$ cat src/rtl/logic_op_issue.sv
// logic_op_issue: command FIFO in front of a combinational 4-bit logical
// unit, with a registered, back-pressurable result stage.
module logic_op_issue #(
  parameter int WIDTH = 4,
  parameter int DEPTH = 4,
  parameter int AW    = 2
) (
  input  logic             clk,
  input  logic             rst,
  input  logic             in_valid,
  output logic             in_ready,
  input  logic [WIDTH-1:0] in_A,
  input  logic [WIDTH-1:0] in_B,
  input  logic [1:0]       in_Opcode,
  output logic [WIDTH-1:0] op_A,
  output logic [WIDTH-1:0] op_B,
  output logic [1:0]       op_Opcode,
  input  logic [WIDTH-1:0] logical_in,
  output logic             out_valid,
  input  logic             out_ready,
  output logic [WIDTH-1:0] out_result,
  output logic [1:0]       out_Opcode,
  output logic             out_zero,
  output logic [AW:0]      fifo_count,
  output logic [15:0]      done_count
);

  typedef enum logic [0:0] {
    ST_EMPTY = 1'b0,
    ST_FULL  = 1'b1
  } state_t;

  localparam logic [AW:0] LP_DEPTH = (AW+1)'(DEPTH);

  // Command storage; contents are don't-care after reset.
  logic [WIDTH-1:0] r_mem_a  [DEPTH];
  logic [WIDTH-1:0] r_mem_b  [DEPTH];
  logic [1:0]       r_mem_op [DEPTH];

  logic [AW-1:0]    r_wr_ptr;
  logic [AW-1:0]    r_rd_ptr;
  logic [AW:0]      r_count;
  state_t           r_state;
  state_t           w_state_nxt;
  logic [WIDTH-1:0] r_result;
  logic [1:0]       r_res_op;
  logic             r_zero;
  logic [15:0]      r_done;

  logic w_push;
  logic w_fire;
  logic w_hs;
  logic w_out_valid;

  assign w_out_valid = (r_state == ST_FULL);
  // in_ready looks at registered occupancy only, never at a same-cycle pop.
  assign in_ready    = (r_count != LP_DEPTH);
  assign w_push      = in_valid && in_ready;
  assign w_fire      = (r_count != {(AW+1){1'b0}}) && (!w_out_valid || out_ready);
  assign w_hs        = w_out_valid && out_ready;

  assign out_valid   = w_out_valid;
  assign out_result  = r_result;
  assign out_Opcode  = r_res_op;
  assign out_zero    = r_zero;
  assign fifo_count  = r_count;
  assign done_count  = r_done;

  // Present the FIFO head to the logical unit, zeros when nothing is queued.
  always_comb begin
    op_A      = {WIDTH{1'b0}};
    op_B      = {WIDTH{1'b0}};
    op_Opcode = 2'b00;
    if (r_count != {(AW+1){1'b0}}) begin
      op_A      = r_mem_a[r_rd_ptr];
      op_B      = r_mem_b[r_rd_ptr];
      op_Opcode = r_mem_op[r_rd_ptr];
    end else begin
      op_A      = {WIDTH{1'b0}};
      op_B      = {WIDTH{1'b0}};
      op_Opcode = 2'b00;
    end
  end

  // Write accepted commands into storage.
  always_ff @(posedge clk) begin
    if (w_push) begin
      r_mem_a[r_wr_ptr]  <= in_A;
      r_mem_b[r_wr_ptr]  <= in_B;
      r_mem_op[r_wr_ptr] <= in_Opcode;
    end
  end

  // FIFO pointers and occupancy; pointers wrap naturally at DEPTH.
  always_ff @(posedge clk) begin
    if (rst) begin
      r_wr_ptr <= {AW{1'b0}};
      r_rd_ptr <= {AW{1'b0}};
      r_count  <= {(AW+1){1'b0}};
    end else begin
      if (w_push) r_wr_ptr <= r_wr_ptr + AW'(1);
      if (w_fire) r_rd_ptr <= r_rd_ptr + AW'(1);
      case ({w_push, w_fire})
        2'b10:   r_count <= r_count + (AW+1)'(1);
        2'b01:   r_count <= r_count - (AW+1)'(1);
        default: r_count <= r_count;
      endcase
    end
  end

  // Output register state.
  always_ff @(posedge clk) begin
    if (rst) begin
      r_state <= ST_EMPTY;
    end else begin
      r_state <= w_state_nxt;
    end
  end

  // Output register next state: load on fire, drain on handshake, else hold.
  always_comb begin
    w_state_nxt = r_state;
    case (r_state)
      ST_EMPTY: begin
        if (w_fire) w_state_nxt = ST_FULL;
        else        w_state_nxt = ST_EMPTY;
      end
      ST_FULL: begin
        if (w_fire)         w_state_nxt = ST_FULL;
        else if (out_ready) w_state_nxt = ST_EMPTY;
        else                w_state_nxt = ST_FULL;
      end
      default: w_state_nxt = ST_EMPTY;
    endcase
  end

  // Capture the logical unit's result; values hold when not firing.
  always_ff @(posedge clk) begin
    if (rst) begin
      r_result <= {WIDTH{1'b0}};
      r_res_op <= 2'b00;
      r_zero   <= 1'b0;
    end else if (w_fire) begin
      r_result <= logical_in;
      r_res_op <= r_mem_op[r_rd_ptr];
      r_zero   <= (logical_in == {WIDTH{1'b0}});
    end
  end

  // Count completed output handshakes, wrapping at 2^16.
  always_ff @(posedge clk) begin
    if (rst) begin
      r_done <= 16'd0;
    end else if (w_hs) begin
      r_done <= r_done + 16'd1;
    end
  end

endmodule

$ cat config.mk
export PLATFORM = ihp-sg13g2
export DESIGN_NAME = logic_op_issue
export DESIGN_NICKNAME = d
export VERILOG_FILES = /design/src/rtl/logic_op_issue.sv
export SDC_FILE = /design/constraint.sdc
export NUM_CORES = 1
export LEC_CHECK = 0
export BUFFER_PORTS_ARGS = -buffer_cell sg13g2_buf_2
export CAP_MARGIN = 10
export CORE_MARGIN = 24
export CORE_UTILIZATION = 51
export CTS_CLUSTER_DIAMETER = 80
export DETAILED_ROUTE_END_ITERATION = 16
export PLACE_DENSITY = 0.81
export SYNTH_ARGS = -nofsm -noshare
export SYNTH_HDL_FRONTEND = slang
export SYNTH_SLANG_ARGS = --single-unit
$ cat constraint.sdc
create_clock -name clk -period 1 [get_ports clk]
set_input_delay 0.1 -clock clk [delete_from_list [all_inputs] [get_ports clk]]
set_output_delay 0.1 -clock clk [all_outputs]
set_load 0.01 [all_outputs]
# == Word level (Yosys, flattened, before mapping) ==
# Memories as Yosys holds them, arrays and structs flattened. A register that Yosys moved wholly into a read port is not among the register bits.
# Cells that the tools add are included.
# word_totals
reg_bits,31
ramBits,40
input_bits,18
output_inout_bits,38
memories,3
# mem_list
memory,words,width,read_ports,rd_ports_with_merged_regs,wr,line,rtl
r_mem_a,4,4,1,1,1,36,logic [WIDTH-1:0] r_mem_a [DEPTH];
r_mem_b,4,4,1,1,1,37,logic [WIDTH-1:0] r_mem_b [DEPTH];
r_mem_op,4,2,1,1,1,38,logic [1:0] r_mem_op [DEPTH];
# op_classes
n_addsub,5
n_eq_ne,3
mux,16
bitwise_logic,1
n_reduce_logical,8
# ops
cell,n
$add A16 B1 Y16 const B,1
$mux W2,7
$mux W4,2
$pmux W3 S2,1
$mux W1,5
$add A2 B1 Y2 const B,2
$logic_not A4 Y1,1
$add A3 B1 Y3 const B,1
$logic_and A1 B1 Y1,3
$ne A3 B3 Y1 const B,1
$reduce_bool A3 Y1,1
$sub A3 B1 Y3 const B,1
$eq A2 B1 Y1 const B,1
$eq A2 B2 Y1 const B,1
$pmux W1 S2,1
$reduce_bool A2 Y1,1
$logic_not A1 Y1,1
$logic_or A1 B1 Y1,1
$not A1 Y1,1

# == Longest topological paths before layout ==
# Gate-level depths: netlist (run 1).
# logic_depth
depth_word,5
mapped_depth,6

# == Least setup slack after synthesis (run 1) ==
# OpenSTA, ideal clock, no wires.
# synth_timing
path_kind,register to register
from,"reg r_state, in the netlist out_valid"
to,"reg r_done[13], in the netlist done_count[13]"
setup_time_ns,0.122
t_arrival_ns,0.930
slack_ns,-0.052
path_stages_with_launch,7
path_buffers,2
cell_sequence,dfrbpq_1 > and4_1 > buf_8 > nand3_1 > buf_4 > nor3_2 > mux2_1
# synth_between
elab_chain_len,1
# synth_lines
element,line,rtl
"start, declared",43,state_t r_state;
"start signal, assigned",116,r_state <= w_state_nxt;
$logic_and A1 B1 Y1,60,assign w_hs = w_out_valid && out_ready;
"end signal, assigned",155,r_done <= r_done + 16'd1;
"end, declared",48,logic [15:0] r_done;
# No other way between the ends.
# A chain may end at the register's enable or synchronous reset.

# == Worst setup path in the final report (run 1) ==
# layout_timing
from,"reg r_count[2], in the netlist fifo_count[2]"
to,out op_B[1]
# layout_between
elab_chain_len,2
# layout_lines
element,line,rtl
"start, declared",42,logic [AW:0] r_count;
"start signal, assigned",99,r_count <= {(AW+1){1'b0}};
"start signal, assigned",104,2'b10: r_count <= r_count + (AW+1)'(1);
"start signal, assigned",105,2'b01: r_count <= r_count - (AW+1)'(1);
$reduce_bool A3 Y1,74,if (r_count != {(AW+1){1'b0}}) begin
$mux W4,74,
"end, declared",16,"output logic [WIDTH-1:0] op_B,"
# No other way between the ends.

==> results of run 1 <==
-- synth_stat cells, types with 2 or more instances --
master / count
dfrbpq_1: 73
mux2_1: 43
nand2_1: 22
nor2_1: 17
a21oi_1: 15
and2_1: 13
nand3_1: 11
mux4_1: 10
o21ai_1: 8
inv_1: 7
xnor2_1: 7
buf_4: 6
nand4_1: 6
xor2_1: 6
buf_1: 5
or3_1: 4
and4_1: 3
nand3b_1: 3
nor2b_1: 3
nor3_2: 3
a21o_1: 2
buf_8: 2
-- state kept, by name, summed over array words and instances (netlist names), named ones only --
signal      cells
out_zero        1
r_mem_b        16
r_wr_ptr        2
out_valid       1
r_mem_a        16
out_Opcode      2
r_rd_ptr        2
out_result      4
done_count     16
fifo_count      3
r_mem_op        8
-- routing by layer --
layer   up-vias  wire, µm  global-route usage (%)
Metal5        -         0                       0
Metal4        0       316                       0
Metal3       55      5054                   9.914
Metal2     1197      6529                   16.54
Metal1     1423         -                       -
-- area by class of cell --
class                           instances  area, µm²  share of cell area [%]
Multi-Input combinational cell        185       2504                   29.05
Tie cell                               73      529.8                   6.146
Inverter                                7      39.92                  0.4631
Timing Repair Buffer                  136       1466                   17.01
Clock buffer                           25      450.0                   5.220
Clock inverter                          7      38.10                  0.4420
Sequential cell                        73       3593                   41.68
-- where the power goes --
part | internal (mW) | switching [mW]
registers | 4.70 | 0.202
clock network | 1.31 | 0.788
logic | 0.800 | 0.478
-- cells by family (layout without fill, tap and decap cells) --
kind of cell / count (synthesis) / count (layout)
other: 1 / 73
buffers and inverters: 20 / 175
DFF: 73 / 73
muxes: 53 / 53
AOI/OAI and AO/OA: 27 / 27
and+or+nand+nor: 92 / 92
xor gates and xnor gates: 13 / 13
-- worst max path at each step --
| stage | start | slack, ns | end | cells after the start |
|---|---|---|---|---|
| 6_report | fifo_count[2] | -0.17 | op_B[1] | 5 |
| 5_1_grt | fifo_count[0] | -0.25 | op_B[1] | 5 |
| 4_1_cts | fifo_count[2] | -0.20 | op_B[1] | 5 |
| 3_5_place_dp | out_valid | -0.03 | done_count[8] | 5 |
| 3_3_place_gp | fifo_count[2] | 0.02 | r_mem_a[0][1] | 5 |
| 2_1_floorplan | out_valid | -0.01 | done_count[13] | 6 |
-- critical path: stages (launching register included) --
cell	delay, ns
dfrbpq_2	0.19
buf_8	0.07
or3_1	0.22
buf_8	0.11
and2_1	0.08
buf_2	0.08
-- what timing repair did --
| item | in CTS | in global routing |
|---|---|---|
| gates cloned | 0 | 0 |
| setup endpoints to repair | 17 | 74 |
| hold buffers | 15 | 0 |
| setup buffers | 10 | 9 |
| resized for setup | 22 | 18 |
| endpoints found under the hold margin | 46 | 0 |
| pin swaps | 8 | 16 |
==> flow_metrics.env, run 1 <==
export IMPL_worst_setup_path_type="reg2out"
export IMPL_port_buffers=55
export IMPL_synth_xor_area_share_pct=3.011
export IMPL_ios=56
export IMPL_peakVddDrop_uv=8865
export IMPL_timing_rr_start="done_count[1]"
export IMPL_power_density_nw_per_um2=961.2
export IMPL_violations="fanout limit, setup timing"
export IMPL_hold_viol=0
export IMPL_ys_flop_type="dfrbpq_1"
export IMPL_grt_overflow_total=0
export IMPL_fin_area_um2=8620
export IMPL_start_util_pct=53.63
export IMPL_routed_wl_um=11900
export IMPL_min_path_type="in2reg"
export IMPL_synth_cell_types=32
export IMPL_ff2ff_path_depth=5
export IMPL_fin_cells=506
export IMPL_whs_path_depth=4
export IMPL_rows=28
export IMPL_grtUsageTotal_pct=6.433
export IMPL_drcViolationCount=0
export IMPL_holdPathEnd="fifo_count[2]"
export IMPL_first_pass_iters=4
export IMPL_r2r_end="done_count[10]"
export IMPL_antenna_cells=0
export IMPL_syn2layout_area_growth_pct=37.55
export IMPL_coreArea_um2=11680
export IMPL_clock_latency_ns=0.32
export IMPL_vias=2675
export IMPL_synth_seq_cells=73
export IMPL_period_share_pct=117.5
export IMPL_yosys_area_top_type_share_pct=57.06
export IMPL_slew_headroom_pct=91.49
export IMPL_yosysTopAreaCell="dfrbpq_1"
export IMPL_dp_cells=440
export IMPL_ys_top_cells_by_area="dfrbpq_1, mux2_1, mux4_1, nand2_1, a21oi_1"
export IMPL_cp_start_kind="flip-flop"
export IMPL_slew_violations=0
export IMPL_crit_arrival_ns=1.07
export IMPL_setup_violations=23
export IMPL_cp_max_fo=5
export IMPL_drive_gt1_share_pct=25.30
export IMPL_wire_per_inst_um=23.52
export IMPL_cts_max_path_buffers=2
export IMPL_fin_ws_ns=-0.1746
export IMPL_synth_comb_area_leader="multiplexers"
export IMPL_timing_fmax_ghz=0.8514
export IMPL_synth_simple_area_share_pct=13.75
export IMPL_fin_setup_tns_ns=-1.924
export IMPL_fill_cells=490
export IMPL_synth_compound_area_share_pct=4.198
export IMPL_chipWidth_um=158.9
export IMPL_grt_pass1_vias=2827
export IMPL_synth_cells=279
export IMPL_h_tree_depth=4
export IMPL_drtIter0Drc=118
export IMPL_final_cell_mix="tiehi, buf_2, dfrbpq_1"
export IMPL_antenna_found_initial=0
export IMPL_post_route_min_period_ns=1.175
export IMPL_ant_nets=0
export IMPL_drv_cap=0
export IMPL_hold_slack_ns=0.03096
export IMPL_gp_congestion=0.5229
export IMPL_cts_tree="built"
export IMPL_rsz0062_at_grt="yes"
export IMPL_grt_max_degree=17
export IMPL_syn_mean_instance_area_um2=22.46
export IMPL_tightest_slew_ns=0.2133
export IMPL_ys_seq_area_share_pct=57.06
export IMPL_grt_pass1_wl_um=18510
export IMPL_clkTransAtPathRegs_ns=0.03
export IMPL_cts_root_buf="buf_4"
export IMPL_nets=511
export IMPL_drv_fanout=1
export IMPL_via_per_inst=5.287
export IMPL_clock_sinks=73
export IMPL_place_area_um2=7561
export IMPL_reg2reg_slack_ns=-0.06
export IMPL_dieHeight_um=158.9
export IMPL_nWellTaps=0
export IMPL_fin_worst_skew_ns=0.004752
export IMPL_p_leak_nw=258.5
export IMPL_final_util_pct=73.77
export IMPL_crit_path_end_kind="output pin"
export IMPL_hpwl_um=8775
export IMPL_preCtsSetupSlack_ns=-0.03234
export IMPL_crit_required_ns=0.90
export IMPL_power_mw=8.286
export IMPL_synthMuxAreaShare_pct=18.53
export IMPL_syn_cell_area_um2=6267
export IMPL_synth_warnings=1
export IMPL_worstHoldStart="rst"
export IMPL_die_area_um2=25230
export IMPL_cts_buffers_inserted=17
export IMPL_status="finished with violations"
(Power assumes the default switching activity.)
==> inputs of run 2 (changes only) <==
ABC_AREA = 1   (was unset)
CORE_UTILIZATION = 52   (was 51)
CTS_BUF_LIST = sg13g2_buf_8   (was unset)
PLACE_DENSITY = 0.82   (was 0.81)
==> run 2 against run 1 <==
Effect of this change: the run still ends with fanout limit, setup timing unresolved; area after synthesis fell by 2.4%; first-iteration DRC count rose by 140%; maximum frequency fell by 13%.
==> flow_metrics.env, run 2 <==
export IMPL_hold_viol=0
export IMPL_setup_violations=36
export IMPL_rows=28
export IMPL_synth_cell_types=20
export IMPL_final_cell_mix="tiehi, dfrbpq_1, buf_2"
export IMPL_nets=627
export IMPL_yosys_area_top_type_share_pct=58.49
export IMPL_power_density_nw_per_um2=1196
export IMPL_ant_nets=0
export IMPL_fill_cells=425
export IMPL_synth_commonest_cells="dfrbpq_1, o21ai_1, nand2_1"
export IMPL_grt_pass1_wl_um=21520
export IMPL_drive_gt1_share_pct=27.36
export IMPL_dieHeight_um=156.4
export IMPL_port_buffers=55
export IMPL_synth_warnings=1
export IMPL_clock_latency_ns=0.23
export IMPL_wire_per_inst_um=24.38
export IMPL_drcViolationCount=0
export IMPL_syn_mean_instance_area_um2=15.80
export IMPL_grt_pass1_vias=3304
export IMPL_crit_arrival_ns=1.46
export IMPL_period_share_pct=135.0
export IMPL_antenna_cells=0
export IMPL_min_path_type="in2reg"
export IMPL_gp_congestion=0.5091
export IMPL_place_area_um2=7564
export IMPL_final_util_pct=77.38
export IMPL_worstHoldStart="logical_in[1]"
export IMPL_fin_area_um2=8845
export IMPL_reg2reg_slack_ns=-0.35
export IMPL_p_leak_nw=242.8
export IMPL_vias=3507
export IMPL_h_tree_depth=4
export IMPL_ff2ff_path_depth=11
export IMPL_chipWidth_um=156.4
export IMPL_ys_top_cells_by_area="dfrbpq_1, o21ai_1, nand2_1, a21oi_1, inv_1"
export IMPL_r2r_end="done_count[15]"
export IMPL_coreArea_um2=11430
export IMPL_cts_hold_buf=0
export IMPL_via_per_inst=5.712
export IMPL_clock_sinks=73
export IMPL_crit_required_ns=1.11
export IMPL_timing_rr_start="out_valid"
export IMPL_peakVddDrop_uv=12240
export IMPL_synth_seq_cells=73
export IMPL_cp_max_fo=3
export IMPL_cts_max_path_buffers=2
export IMPL_preCtsSetupSlack_ns=-0.3034
export IMPL_grt_max_degree=17
export IMPL_multi_input_area_um2=2312
export IMPL_cp_start_kind="flip-flop"
export IMPL_post_route_min_period_ns=1.350
export IMPL_synth_cells=387
export IMPL_grtUsageTotal_pct=7.889
export IMPL_tightest_slew_ns=0.1728
export IMPL_fin_ws_ns=-0.3502
export IMPL_timing_fmax_ghz=0.7406
export IMPL_fin_worst_skew_ns=0.005110
export IMPL_hpwl_um=9097
export IMPL_first_pass_iters=4
export IMPL_switchingPower_mw=2.743
export IMPL_start_util_pct=53.49
export IMPL_swShare_pct=25.92
export IMPL_worst_setup_path_type="reg2reg"
export IMPL_regArea_um2=3589
export IMPL_slew_violations=0
export IMPL_nWellTaps=0
export IMPL_ys_seq_area_share_pct=58.49
export IMPL_drtIter0Drc=281
export IMPL_clkTransAtPathRegs_ns=0.03
export IMPL_syn2layout_area_growth_pct=44.66
export IMPL_final_common_cell="tiehi"
export IMPL_grt_overflow_total=0
export IMPL_rsz0062_at_grt="yes"
export IMPL_whs_path_depth=3
export IMPL_ios=56
export IMPL_cts_tree="built"
export IMPL_combPwrFrac_pct=31.7
export IMPL_p_int_mw=7.839
export IMPL_cts_root_buf="buf_8"
export IMPL_slew_headroom_pct=93.11
export IMPL_violations="fanout limit, setup timing"
export IMPL_holdPathEnd="out_result[1]"
export IMPL_status="finished with violations"
export IMPL_drv_fanout=1
export IMPL_yosysTopAreaCell="dfrbpq_1"
export IMPL_drv_cap=0
export IMPL_antenna_found_initial=0
export IMPL_ys_flop_type="dfrbpq_1"
export IMPL_pwr_share_clk_pct=19.5
export IMPL_synth_most_common_cell="dfrbpq_1"
export IMPL_die_area_um2=24470
export IMPL_cts_buffers_inserted=17
export IMPL_crit_path_end_kind="flip-flop"
export IMPL_routed_wl_um=14970
export IMPL_power_frac_seq_pct=48.8
export IMPL_power_mw=10.58
export IMPL_syn_cell_area_um2=6115
==> run 2: per-stage QoR <==
step	setup TNS [ns]	std cells	hold slack, ns
after floorplan	-1.566	459	0.1994
after CTS	-2.321	603	0.03916
final	-3.588	614	0.05012
after global placement	-1.732	558	0.2753
after detailed placement	-3.506	558	0.2793
after global routing	-7.438	614	0.02799
==> run 2: power by group through the flow <==
stage	Combinational (mW)	Sequential (mW)	Clock (mW)
3_5_place_dp	2.11	5.13	0
3_3_place_gp	2.03	5.11	0
6_report	3.35	5.16	2.07
2_1_floorplan	1.14	5.11	0
5_1_grt	3.62	5.21	2.22
4_1_cts	2.94	5.13	2.06
==> run 2: repair_timing <==
action / in CTS / in global routing
gates cloned: 0 / 0
gates resized for setup: 59 / 37
pin swaps: 24 / 19
setup endpoints to repair: 61 / 72
setup buffers: 23 / 13
==> run 2: worst max-delay path, stage by stage, from the launching register on <==
cell	delay, ns
dfrbpq_2	0.19
nand2_2	0.06
nor2_2	0.07
nand4_1	0.09
buf_2	0.10
nor3_2	0.08
nand4_1	0.13
buf_4	0.12
nor3_2	0.11
nand3_1	0.14
nand2b_2	0.05
nor2b_2	0.10
==> run 2: cell type report <==
type | instances | area share [%]
tie cells | 73 | 5.990
clock buffers | 17 | 4.533
clock inverters | 7 | 0.4308
inverters | 46 | 3.344
multi-input cells | 249 | 26.13
flip-flops and latches | 73 | 40.57
repair buffers | 149 | 18.99
==> run 2: worst max-delay path by stage <==
stage                          from        endpoint  slack (ns)  cells after the start
final                     out_valid  done_count[15]       -0.35                     11
after global routing      out_valid  done_count[15]       -0.46                     11
after CTS                 out_valid  done_count[15]       -0.30                     11
after detailed placement  out_valid  done_count[15]       -0.30                     11
after global placement    out_valid  done_count[15]       -0.25                     11
after floorplan           out_valid  done_count[15]       -0.34                      9
==> run 2: metal layers <==
layer / global-route usage (%) / wire length, µm
Metal2: 22.42 / 8393
Metal3: 10.32 / 5427
Metal4: 0.2836 / 1151
Metal5: 0 / 0
==> run 2: cells by family (layout without fill, tap and decap cells) <==
family / after synthesis / in the layout / share of synthesized area (%)
AND/OR/NAND/NOR: 155 / 155 / 21.19
AO/OA/AOI/OAI: 94 / 94 / 13.98
flip-flops: 73 / 73 / 58.49
buffers and inverters: 64 / 219 / 6.231
other: 1 / 73 / 0.1187
==> inputs of run 3 (changes only) <==
==> constraint.sdc (replaced) <==
create_clock -name clk -period 1 [get_ports clk]
set_input_delay 0.15 -clock clk [delete_from_list [all_inputs] [get_ports clk]]
set_output_delay 0.15 -clock clk [all_outputs]
set_load 0.01 [all_outputs]
==> run 3 against run 2 <==
Effect of this change: the run still ends with fanout limit, setup timing unresolved; maximum frequency fell by 0.58%; combinational power fell by 16%; clock power barely moved; global-route usage fell by 0.72 points; flip-flop and latch count did not move; power fell by 5.3%; sequential share of layout area rose by 1.4 points; non-clock buffer count fell by 5; critical path type unchanged; critical endpoint unchanged; largest cell class unchanged.
==> flow_metrics.env, run 3 (synthesis results as in run 2) <==
export IMPL_crit_path_end_kind="flip-flop"
export IMPL_wire_per_inst_um=23.43
export IMPL_clkTransAtPathRegs_ns=0.03
export IMPL_violations="fanout limit, setup timing"
export IMPL_cts_max_path_buffers=2
export IMPL_grt_overflow_total=0
export IMPL_drv_cap=0
export IMPL_syn2layout_area_growth_pct=39.88
export IMPL_cp_max_fo=3
export IMPL_fin_ws_ns=-0.3581
export IMPL_hpwl_um=9059
export IMPL_fin_cells=609
export IMPL_h_tree_depth=4
export IMPL_dp_cells=559
export IMPL_drive_gt1_share_pct=25.94
export IMPL_fin_setup_tns_ns=-3.452
export IMPL_status="finished with violations"
export IMPL_chipWidth_um=156.4
export IMPL_clock_latency_ns=0.22
export IMPL_cp_top_family="simple AND/OR/NAND/NOR gates"
export IMPL_dieHeight_um=156.4
export IMPL_routed_wl_um=14270
export IMPL_gp_congestion=0.5117
export IMPL_fin_worst_skew_ns=0.004110
export IMPL_drtIter0Drc=218
export IMPL_ios=56
export IMPL_antenna_cells=0
export IMPL_ant_nets=0
export IMPL_clock_sinks=73
export IMPL_grtUsageTotal_pct=7.167
export IMPL_grt_pass1_vias=3171
export IMPL_antenna_found_initial=0
export IMPL_final_cell_mix="tiehi, buf_2, dfrbpq_1"
export IMPL_rows=28
export IMPL_nets=622
export IMPL_via_per_inst=5.506
export IMPL_place_area_um2=7541
export IMPL_preCtsSetupSlack_ns=-0.3450
export IMPL_crit_required_ns=1.10
export IMPL_drv_fanout=1
export IMPL_crit_arrival_ns=1.46
export IMPL_hold_viol=0
export IMPL_nWellTaps=0
export IMPL_slew_headroom_pct=92.61
export IMPL_cts_tree="built"
export IMPL_cp_num_buf_inv=2
export IMPL_worst_setup_path_type="reg2reg"
export IMPL_first_pass_iters=4
export IMPL_die_area_um2=24470
export IMPL_post_route_min_period_ns=1.358
export IMPL_whs_path_depth=3
export IMPL_grt_max_degree=17
export IMPL_power_density_nw_per_um2=1171
export IMPL_grt_pass1_wl_um=19590
export IMPL_timing_fmax_ghz=0.7363
export IMPL_period_share_pct=135.8
export IMPL_cts_buffers_inserted=17
export IMPL_setup_violations=42
export IMPL_peakVddDrop_uv=15440
export IMPL_vias=3353
export IMPL_cp_cell_sequence="nand2_2 > nor2_2 > nand4_1 > buf_2 > nor3_2 > nand4_1 > buf_4 > nor3_2 > nand3_1 > nand2b_2 > nor2b_2"
export IMPL_ff2ff_path_depth=11
export IMPL_coreArea_um2=11430
export IMPL_cpMaxStageDelayCell="dfrbpq_2"
export IMPL_fin_area_um2=8553
export IMPL_drcViolationCount=0
export IMPL_final_common_cell="tiehi"
export IMPL_worst_path_largest_cell_delay_ns=0.19
export IMPL_cts_root_buf="buf_8"
export IMPL_tightest_slew_ns=0.1852
export IMPL_slew_violations=0
export IMPL_p_leak_nw=248.4
export IMPL_port_buffers=55
export IMPL_power_mw=10.02
export IMPL_rsz0062_at_grt="yes"
export IMPL_start_util_pct=53.49
export IMPL_min_path_type="in2reg"
export IMPL_cp_start_kind="flip-flop"
export IMPL_path_depth=11
[run 3: power breakdown]
part	internal [mW]	switching [mW]
Sequential	4.89	0.271
Combinational	1.30	1.51
Clock	1.26	0.798
Total	7.44	2.58
[run 3: final timing paths]
check	from	slack, ns	to
max	out_valid	-0.36	done_count[15]
min	logical_in[1]	0.10	out_result[1]
max reg2reg	out_valid	-0.36	done_count[15]
min reg2reg	r_mem_b[2][2]	0.29	r_mem_b[2][2]
[run 3: area by class of cell]
cell class                      count  area (µm²)
Sequential cell                    73        3591
Fill cell                         461        2878
Multi-Input combinational cell    249        2286
Timing Repair Buffer              144        1435
Tie cell                           73       529.8
Clock buffer                       17       401.0
Inverter                           46       272.2
Clock inverter                      7       38.10
[run 3: metal layers]
layer	wire, µm	track usage (%)
Metal2	8066	20.02
Metal3	5213	9.742
Metal4	966	0.1324
Metal5	23	0
[run 3: worst reg2reg max path, stage by stage, from the launching register on]
cell	delay, ns
dfrbpq_2	0.19
nand2_2	0.06
nor2_2	0.06
nand4_1	0.08
buf_2	0.10
nor3_2	0.08
nand4_1	0.12
buf_4	0.11
nor3_2	0.10
nand3_1	0.16
nand2b_2	0.06
nor2b_2	0.10
[run 3: repair_timing]
action                     4_1_cts  5_1_grt
gates resized for setup         53       28
pin swaps                       24       20
setup endpoints to repair       52       74
hold buffers                     0        0
setup buffers                   15       15
[run 3: per-stage QoR]
step | hold slack, ns | utilization [%]
2_1_floorplan | 0.2494 | -
5_1_grt | 0.09580 | 74.83
6_report | 0.1012 | 74.83
3_3_place_gp | 0.2753 | 65.97
4_1_cts | 0.08971 | 72.94
3_5_place_dp | 0.2804 | 65.97
